**config.mk**
```make
export PLATFORM = asap7
export DESIGN_NAME = eeprom_rw_ctrl
export DESIGN_NICKNAME = d
export VERILOG_FILES = /design/src/rtl/eeprom_rw_ctrl_pkg.sv /design/src/rtl/eeprom_rw_ctrl.sv
export SDC_FILE = /design/constraint.sdc
export NUM_CORES = 1
export LEC_CHECK = 0
export BUFFER_PORTS_ARGS = -buffer_cell BUFx3_ASAP7_75t_R
export CORE_UTILIZATION = 35
export CORNER = BC
export CTS_BUF_LIST = BUFx8_ASAP7_75t_R BUFx16f_ASAP7_75t_R
export CTS_CLUSTER_DIAMETER = 40
export DETAILED_ROUTE_END_ITERATION = 7
export PLACE_DENSITY_LB_ADDON = 0.08
export SLEW_MARGIN = 40
export SYNTH_ARGS = -nofsm -noshare
export SYNTH_HDL_FRONTEND = slang
export SYNTH_SLANG_ARGS = --single-unit
```
**constraint.sdc**
```tcl
# times in ps, capacitances in fF
create_clock -name clk -period 438 [get_ports clk]
set_clock_uncertainty 20 [all_clocks]
set_input_delay 131.4 -clock clk [delete_from_list [all_inputs] [get_ports clk]]
set_output_delay 131.4 -clock clk [all_outputs]
set_load 5 [all_outputs]
```
**src/rtl/eeprom_rw_ctrl_pkg.sv**
```systemverilog
// Shared I2C parameters: master command bits and SCL timing, used by this sequencer
// and by the byte-level I2C master.
package eeprom_rw_ctrl_pkg;

    localparam logic [3:0] I2C_CMD_START = 4'b0001;
    localparam logic [3:0] I2C_CMD_WRITE = 4'b0010;
    localparam logic [3:0] I2C_CMD_READ  = 4'b0100;
    localparam logic [3:0] I2C_CMD_STOP  = 4'b1000;

    localparam int unsigned SYS_CLK_HZ = 50_000_000;
    localparam int unsigned I2C_SCL_HZ = 100_000;
    localparam int unsigned SCL_DIV    = SYS_CLK_HZ / (4 * I2C_SCL_HZ);

    // Data-phase command: READ or WRITE, with STOP attached to the final byte.
    function automatic logic [3:0] byte_cmd(input logic is_read, input logic is_last);
        byte_cmd = (is_read ? I2C_CMD_READ : I2C_CMD_WRITE) | (is_last ? I2C_CMD_STOP : 4'b0000);
    endfunction

endpackage

```
**src/rtl/eeprom_rw_ctrl.sv**
```systemverilog
// EEPROM transaction sequencer: turns read/write operations into the per-byte command
// stream of the I2C master and enforces the write-cycle time after each write.
module eeprom_rw_ctrl
    import eeprom_rw_ctrl_pkg::*;
#(
    parameter logic [6:0]  DEV_ADDR  = 7'b1010000,
    parameter int unsigned PAGE_SIZE = 16,
    parameter int unsigned LEN_W     = 5,
    parameter int unsigned TWR_CYC   = 250000
) (
    input  logic             clk,
    input  logic             rst_n,
    input  logic             op_req,
    input  logic             op_wr,
    input  logic [7:0]       op_addr,
    input  logic [LEN_W-1:0] op_len,
    output logic             op_rdy,
    input  logic [7:0]       wr_data,
    output logic             wr_data_ack,
    output logic [7:0]       rd_data,
    output logic             rd_vld,
    output logic             op_done,
    output logic             i2c_req,
    output logic [3:0]       i2c_cmd,
    output logic [7:0]       i2c_din,
    input  logic [7:0]       i2c_dout,
    input  logic             i2c_done
);

    localparam int TWR_W = $clog2(TWR_CYC + 1);

    typedef enum logic [6:0] {
        S_IDLE    = 7'b0000001,
        S_WR_DEV  = 7'b0000010,
        S_WR_ADDR = 7'b0000100,
        S_WR_DATA = 7'b0001000,
        S_RD_DEV  = 7'b0010000,
        S_RD_DATA = 7'b0100000,
        S_TWR     = 7'b1000000
    } state_t;

    state_t           state_reg;
    logic             op_wr_reg;
    logic [7:0]       op_addr_reg;
    logic [LEN_W-1:0] last_idx_reg;
    logic [LEN_W-1:0] cnt_byte_reg;
    logic             cmd_pend_reg;
    logic             fin_reg;
    logic [TWR_W-1:0] twr_cnt_reg;

    logic             cmd_done;
    logic             last_byte;
    logic [LEN_W-1:0] next_idx;
    logic             next_last;

    // Only a done that answers an issued command may move the sequence on.
    assign cmd_done  = cmd_pend_reg && i2c_done;
    assign last_byte = (cnt_byte_reg == last_idx_reg);
    assign next_idx  = (state_reg == S_WR_DATA || state_reg == S_RD_DATA)
                       ? cnt_byte_reg + LEN_W'(1) : '0;
    assign next_last = (next_idx == last_idx_reg);

    // Combinational so the byte is taken in the same cycle the next WRITE is registered.
    assign wr_data_ack = cmd_done &&
                         ((state_reg == S_WR_ADDR && op_wr_reg) ||
                          (state_reg == S_WR_DATA && !last_byte));

    always_ff @(posedge clk or negedge rst_n) begin
        if (!rst_n) begin
            state_reg    <= S_IDLE;
            op_rdy       <= 1'b1;
            op_wr_reg    <= 1'b0;
            op_addr_reg  <= '0;
            last_idx_reg <= '0;
            cnt_byte_reg <= '0;
            cmd_pend_reg <= 1'b0;
            fin_reg      <= 1'b0;
            twr_cnt_reg  <= '0;
            i2c_req      <= 1'b0;
            i2c_cmd      <= '0;
            i2c_din      <= '0;
            rd_data      <= '0;
            rd_vld       <= 1'b0;
            op_done      <= 1'b0;
        end else begin
            i2c_req <= 1'b0;
            rd_vld  <= 1'b0;
            op_done <= 1'b0;
            case (state_reg)
                S_IDLE: begin
                    if (op_req) begin
                        op_wr_reg    <= op_wr;
                        op_addr_reg  <= op_addr;
                        cnt_byte_reg <= '0;
                        if (op_len == '0)
                            last_idx_reg <= '0;
                        else if (op_len > LEN_W'(PAGE_SIZE))
                            last_idx_reg <= LEN_W'(PAGE_SIZE - 1);
                        else
                            last_idx_reg <= op_len - LEN_W'(1);
                        op_rdy       <= 1'b0;
                        state_reg    <= S_WR_DEV;
                        cmd_pend_reg <= 1'b1;
                        i2c_req      <= 1'b1;
                        i2c_cmd      <= I2C_CMD_START | I2C_CMD_WRITE;
                        i2c_din      <= {DEV_ADDR, 1'b0};
                    end
                end
                S_WR_DEV: begin
                    if (cmd_done) begin
                        state_reg <= S_WR_ADDR;
                        i2c_req   <= 1'b1;
                        i2c_cmd   <= I2C_CMD_WRITE;
                        i2c_din   <= op_addr_reg;
                    end
                end
                S_WR_ADDR: begin
                    if (cmd_done) begin
                        i2c_req      <= 1'b1;
                        cnt_byte_reg <= '0;
                        if (op_wr_reg) begin
                            state_reg <= S_WR_DATA;
                            i2c_cmd   <= byte_cmd(1'b0, next_last);
                            i2c_din   <= wr_data;
                        end else begin
                            state_reg <= S_RD_DEV;
                            i2c_cmd   <= I2C_CMD_START | I2C_CMD_WRITE;
                            i2c_din   <= {DEV_ADDR, 1'b1};
                        end
                    end
                end
                S_WR_DATA: begin
                    if (cmd_done) begin
                        if (last_byte) begin
                            state_reg    <= S_TWR;
                            cmd_pend_reg <= 1'b0;
                            twr_cnt_reg  <= '0;
                        end else begin
                            cnt_byte_reg <= next_idx;
                            i2c_req      <= 1'b1;
                            i2c_cmd      <= byte_cmd(1'b0, next_last);
                            i2c_din      <= wr_data;
                        end
                    end
                end
                S_RD_DEV: begin
                    if (cmd_done) begin
                        state_reg    <= S_RD_DATA;
                        cnt_byte_reg <= '0;
                        i2c_req      <= 1'b1;
                        i2c_cmd      <= byte_cmd(1'b1, next_last);
                    end
                end
                S_RD_DATA: begin
                    if (fin_reg) begin
                        fin_reg   <= 1'b0;
                        op_rdy    <= 1'b1;
                        state_reg <= S_IDLE;
                    end else if (cmd_done) begin
                        rd_data <= i2c_dout;
                        rd_vld  <= 1'b1;
                        if (last_byte) begin
                            op_done      <= 1'b1;
                            fin_reg      <= 1'b1;
                            cmd_pend_reg <= 1'b0;
                        end else begin
                            cnt_byte_reg <= next_idx;
                            i2c_req      <= 1'b1;
                            i2c_cmd      <= byte_cmd(1'b1, next_last);
                        end
                    end
                end
                S_TWR: begin
                    // op_done marks the last wait cycle; IDLE follows one cycle later.
                    if (fin_reg) begin
                        fin_reg   <= 1'b0;
                        op_rdy    <= 1'b1;
                        state_reg <= S_IDLE;
                    end else if (twr_cnt_reg == TWR_W'(TWR_CYC - 1)) begin
                        op_done <= 1'b1;
                        fin_reg <= 1'b1;
                    end else begin
                        twr_cnt_reg <= twr_cnt_reg + TWR_W'(1);
                    end
                end
                default: begin
                    state_reg    <= S_IDLE;
                    op_rdy       <= 1'b1;
                    cmd_pend_reg <= 1'b0;
                    fin_reg      <= 1'b0;
                end
            endcase
        end
    end

endmodule
```
==> results of run 1 <==
==> final cells by class <==
class	instances	area, µm²	share of cell area, %
clock inverter	7	0.510	0.733
clock buffer	9	1.57	2.26
tie	69	3.02	4.34
inverter	59	2.60	3.73
timing repair buffer	58	5.07	7.29
multi-input combinational	262	27.9	40.1
sequential	69	26.2	37.6
tap	94	2.74	3.94
==> tightest hold or removal path: cells and delay by family, from the launching register on <==
| kind | cells | cell delay, ps |
|---|---|---|
| flip-flops | 1 | 38 |
| AO/OA/AOI/OAI | 1 | 15 |
| buffers and inverters | 1 | 8 |
==> power groups by stage <==
stage          Sequential [W]  Clock [W]  Combinational (W)
2_1_floorplan        0.000319          0           0.000412
3_3_place_gp         0.000329          0           0.000487
3_5_place_dp         0.000329          0           0.000489
4_1_cts              0.000325   0.000202           0.000490
5_1_grt              0.000328   0.000210           0.000510
6_report             0.000325   0.000197           0.000489
==> logic make-up after synthesis <==
logic type                Yosys count  synth area share, %
AOI/OAI and AO/OA                  94                 17.6
xor gates and xnor gates           21                 5.82
buffers and inverters              75                 6.95
DFF                                69                 45.0
other                               1               0.0752
and+or+nand+nor                   147                 24.6
==> per-stage QoR <==
stage | utilization, % | hold WS (ps)
floorplan | - | 25.9
global placement | 41.4 | 28.0
detailed placement | 41.4 | 28.0
CTS | 42.7 | 28.4
global route | 42.7 | 29.6
finish | 42.7 | 28.2
==> metal layers <==
| layer | track usage, % | up-vias | routed length [µm] |
|---|---|---|---|
| M5 | 2.70 | 0 | 40 |
| M7 | 0 | - | 0 |
| M1 | - | 1582 | - |
| M6 | 0 | 0 | 0 |
| M4 | 2.40 | 41 | 95 |
| M3 | 12.9 | 212 | 560 |
| M2 | 15.2 | 2362 | 492 |
==> how the worst min path moves through the flow <==
stage	start	endpoint	cells past startpoint
after floorplan	op_addr_reg[0]$_DFFE_PN0P_	op_addr_reg[0]$_DFFE_PN0P_	2
after global placement	op_addr_reg[0]$_DFFE_PN0P_	op_addr_reg[0]$_DFFE_PN0P_	2
after detailed placement	op_addr_reg[0]$_DFFE_PN0P_	op_addr_reg[0]$_DFFE_PN0P_	2
after CTS	op_addr_reg[0]$_DFFE_PN0P_	op_addr_reg[0]$_DFFE_PN0P_	2
after global routing	rd_data[5]$_DFFE_PN0P_	rd_data[5]$_DFFE_PN0P_	2
final	op_addr_reg[0]$_DFFE_PN0P_	op_addr_reg[0]$_DFFE_PN0P_	2
==> cell usage in the layout, fill, tap and decap left out, types with 2 or more instances in the layout <==
cell | netlist | final
OAI22x1 | 2 | 2
OAI21x1 | 11 | 11
AOI21x1 | 9 | 9
NOR2x1 | 11 | 11
NAND2x1 | 17 | 17
OR4x1 | 12 | 12
TIEHIx1 | 1 | 69
INVx2 | 1 | 2
OA211x2 | 6 | 6
AO32x1 | 8 | 8
AO221x1 | 5 | 5
NOR3x1 | 3 | 3
INVx3 | 0 | 3
OR5x1 | 6 | 6
XNOR2x2 | 9 | 9
OR2x2 | 9 | 9
AO21x1 | 28 | 28
AND3x1 | 22 | 22
INVx1 | 58 | 59
AND2x4 | 2 | 2
AND3x2 | 2 | 2
AND5x2 | 2 | 2
OA21x2 | 22 | 22
XOR2x2 | 11 | 11
OR3x1 | 19 | 19
AND4x1 | 10 | 10
BUFx8 | 0 | 9
DFFASRHQNx1 | 69 | 69
BUFx3 | 4 | 58
AND5x1 | 6 | 6
AND2x2 | 26 | 26
==> results.ini, run 1 <==
[critical_path]
worstPathArrival_ps=252
crit_path_max_incr_delay_ps=67
r2r-end=i2c_cmd[2]$_DFFE_PN0P_
cp.depth=5
rr_startpoint=state_reg[5]$_DFFE_PN0P_
critPathTopFamily=simple AND/OR/NAND/NOR gates
startpoint_type=flip-flop
path_cells=AND5x2, AND3x1, AND2x2, OA21x2, BUFx3
crit_type=flip-flop to primary output
cp-endpoint=wr_data_ack
startpoint=state_reg[5]$_DFFE_PN0P_
endpoint_kind=primary output
r2r_cells=6
crit_fanout=10
critPathRequiredTime_ps=287
r2r_slack_ps=141
worst_path_max_delay_cell=DFFASRHQNx1
critical_path_buf_inv_count=1

[pwr]
vdd_drop_max_uv=2990
p_int_w=0.000613
power_frac_clock_pct=19.5
comb_power_share_pct=48.4
p_switching_w=0.000398
power_frac_seq_pct=32.1
power_leakage_nw=38.6
p_sw_share_pct=39.4
power_w=0.00101
pwr_density_cell_nw_per_um2=14500

[global_routing]
grt_max_degree=70
track_usage_pct=6.76
grt_pass1_wl_um=1920
grt_pass1_vias=3949
overflow=0

[clock_network]
cts_setup_buffers=0
cts_hold_buf=0
clkTransAtPathRegs_ps=13
cts_tree=built
cts_resized=0
clk_path_buf_depth=2
clkSinkCount=69
root_buffer=BUFx8
cts_buffers=9
insertion_delay_ps=41
cts.htree.levels=3

[placement]
portBuffers=58
dpl.cell_count=611
place.gp.congestion=0.546
pre_cts_slack_ps=72.4
dp_hpwl_um=881
post_dp_cell_area_um2=67.5

[logic_synthesis]
ys.flop_type=DFFASRHQNx1
synth_area_leaders=DFFASRHQNx1 (45%), INVx1 (4.4%), AO21x1 (4.2%)
syn-cell-area_um2=58.1
yosysSeqAreaShare_pct=45.0
yosysMostFrequentCell=DFFASRHQNx1
synth_top_area_share_pct=45.0
yosys-top-cells-count=DFFASRHQNx1 (69), INVx1 (58), AO21x1 (28)
postSynthCellCount=407
ys_warn_count=1
synth-async-reset-ratio_pct=100
yosysUniqueCellTypes=35
synth_top_area_cell=DFFASRHQNx1
syn_avg_cell_area_um2=0.143
ys_ff_latch=69

[timing]
min_period_ps=403
final-hold-violation-count=0
rsz0062_at_grt=false
finalCritPeriodShare_pct=92.0
setup_violations=0
tns_ps=0
worst_pin_slew_ps=161
relSlewSlack_pct=49.6
finalMaxSlewViolations=0
fmax_mhz=2480
setup_slack_ps=34.9

[floorplanning]
core_area_um2=163
boundaryPins=59
die_h_um=14.9
start_util_pct=35.7
dieArea_um2=222
core.rowCount=47
die_w_um=14.9

[cells_and_area]
antenna_cells=0
nNetsFinal=562
fillers=889
finalNonFillerCells=627
largest_register_ffs=18
area_growth_pct=19.7
fin_area_um2=69.6
layout-drive-gt1-share_pct=30.8

[min_path]
hold_class=flip-flop to flip-flop

[detailed_routing]
vias=4197
ant_nets=0
avgViaCountPerCell=6.69
wirelength_um=1190
drtIter0Drc=94
drt-wirelength-per-cell_um=1.90
drc_errors=0
dr.pass1.iters=4

[status]
status=completed

[job]
cap_violations=0

Note: power is estimated with default switching activity, not from simulation.
==> run 2: changes to the inputs <==
--- a/config.mk
+++ b/config.mk
@@ -10,7 +10,8 @@
 export CORNER = BC
 export CTS_BUF_LIST = BUFx8_ASAP7_75t_R BUFx16f_ASAP7_75t_R
-export CTS_CLUSTER_DIAMETER = 40
+export CTS_CLUSTER_DIAMETER = 15
 export DETAILED_ROUTE_END_ITERATION = 7
 export PLACE_DENSITY_LB_ADDON = 0.08
+export REMOVE_ABC_BUFFERS = 1
 export SLEW_MARGIN = 40
 export SYNTH_ARGS = -nofsm -noshare
==> constraint.sdc (replaced) <==
# times in ps, capacitances in fF
create_clock -name clk -period 438 [get_ports clk]
set_clock_uncertainty 20 [all_clocks]
set_input_delay 21.9 -clock clk [delete_from_list [all_inputs] [get_ports clk]]
set_output_delay 21.9 -clock clk [all_outputs]
set_load 5 [all_outputs]
==> results.ini, run 2 (synthesized netlist as in run 1, its figures left out) <==
[detailed_routing]
wirelength_um=1220
drt-wirelength-per-cell_um=1.77
vias=4370
dr.pass1.iters=3
avgViaCountPerCell=6.35
drtIter0Drc=146
ant_nets=0
drc_errors=0

[critical_path]
crit_fanout=15
rr_startpoint=state_reg[4]$_DFFE_PN0P_
startpoint=state_reg[4]$_DFFE_PN0P_
r2r-end=i2c_cmd[0]$_DFFE_PN0P_
worstPathArrival_ps=312
r2r_cells=6
startpoint_type=flip-flop
crit_type=flip-flop to flip-flop
r2r_slack_ps=143
endpoint_kind=flip-flop
critPathRequiredTime_ps=455
cp-endpoint=i2c_cmd[0]$_DFFE_PN0P_

[cells_and_area]
area_growth_pct=27.4
layout-drive-gt1-share_pct=37.7
nNetsFinal=625
largest_register_ffs=18
most-common-layout-cells=DFFASRHQNx1 (69), TIEHIx1 (69), BUFx2 (63)
fillers=869
antenna_cells=0

[global_routing]
gr-usage-m3_pct=13.7
overflow=0
grt_use_m4_pct=2.29
busiest_layer=M2
grt_max_degree=70
grt_pass1_wl_um=1990
grt_pass1_vias=4164
track_usage_pct=6.94
grtUsagem2_pct=15.5

[timing]
finalMaxSlewViolations=0
setup_slack_ps=143
tns_ps=0
finalCritPeriodShare_pct=67.5
fmax_mhz=3380
rsz0062_at_grt=false
final-hold-violation-count=0
min_period_ps=295
worst_pin_slew_ps=167
setup_violations=0
relSlewSlack_pct=47.8

[clock_network]
insertion_delay_ps=41
clk_path_buf_depth=2
root_buffer=BUFx8
clkSinkCount=69
clkTransAtPathRegs_ps=12
cts_resized=0
cts.htree.levels=3
cts_buffers=9
cts_tree=built

[pwr]
pwr_density_cell_nw_per_um2=13800
vdd_drop_max_uv=2870
power_leakage_nw=41.4

[floorplanning]
die_h_um=14.9
core_area_um2=163
dieArea_um2=222
die_w_um=14.9
core.rowCount=47
boundaryPins=59
start_util_pct=35.7

[placement]
dp_hpwl_um=866
portBuffers=58
pre_cts_slack_ps=147
place.gp.congestion=0.542

[min_path]
hold_class=primary input to asynchronous set/reset pin

[job]
cap_violations=0

[status]
status=completed

## run 2: worst min path at each step
| stage | end | start | cells past startpoint |
|---|---|---|---|
| after global routing | state_reg[0]$_DFFE_PN1P_ | op_req | 5 |
| after CTS | last_idx_reg[3]$_DFFE_PN0P_ | op_len[3] | 4 |
| after floorplan | op_rdy$_DFFE_PN1P_ | rst_n | 0 |
| after global placement | state_reg[0]$_DFFE_PN1P_ | op_req | 2 |
| after detailed placement | state_reg[0]$_DFFE_PN1P_ | op_req | 2 |
| final | twr_cnt_reg[14]$_DFFE_PN0P_ | rst_n | 2 |
## run 2: metrics by stage
stage / total power, W / hold slack, ps / cells / cell area, µm² / utilization, %
after floorplan: 0.000721 / -23.9 / 459 / 59.7 / -
after global placement: 0.000817 / 12.2 / 611 / 67.5 / 41.4
after detailed placement: 0.000818 / 11.9 / 611 / 67.5 / 41.4
after CTS: 0.00103 / 0.768 / 687 / 74.0 / 45.4
after global routing: 0.00106 / 3.52 / 688 / 74.1 / 45.4
final: 0.00102 / 0.268 / 688 / 74.1 / 45.4
## run 2: power by group
part           total (W)  internal (W)  leakage [nW]  switching, W
clock           0.000192      0.000106          1.64     0.0000860
sequential      0.000325      0.000283          7.94     0.0000427
combinational   0.000507      0.000244          31.8      0.000262
## run 2: layout make-up
| cell class | count | area [µm²] | share of cell area, % |
|---|---|---|---|
| Clock buffer | 10 | 1.75 | 2.36 |
| Sequential cell | 69 | 26.2 | 35.3 |
| Tap cell | 94 | 2.74 | 3.70 |
| Multi-Input combinational cell | 262 | 27.9 | 37.7 |
| Clock inverter | 4 | 0.219 | 0.295 |
| Inverter | 59 | 2.60 | 3.50 |
| Tie cell | 69 | 3.02 | 4.08 |
| Timing Repair Buffer | 121 | 9.67 | 13.1 |
## run 2: what timing repair did
| action | 4_1_cts | 5_1_grt |
|---|---|---|
| hold buffers | 62 | 1 |
| setup buffers | 0 | 0 |
| endpoints found under the hold margin | 65 | 1 |
## run 2: critical path, cell delays in order, from the launching register on
cell and delay, ps:
DFFASRHQNx1 67, AND5x1 44, AND3x2 32, NAND2x1 35, AO32x1 52, OR3x1 27, OA21x2 13
## run 2: metal layers
metal	up-vias	wire, µm
M4	33	81
M6	0	0
M7	-	0
M1	1706	-
M3	164	591
M2	2467	513
M5	0	34
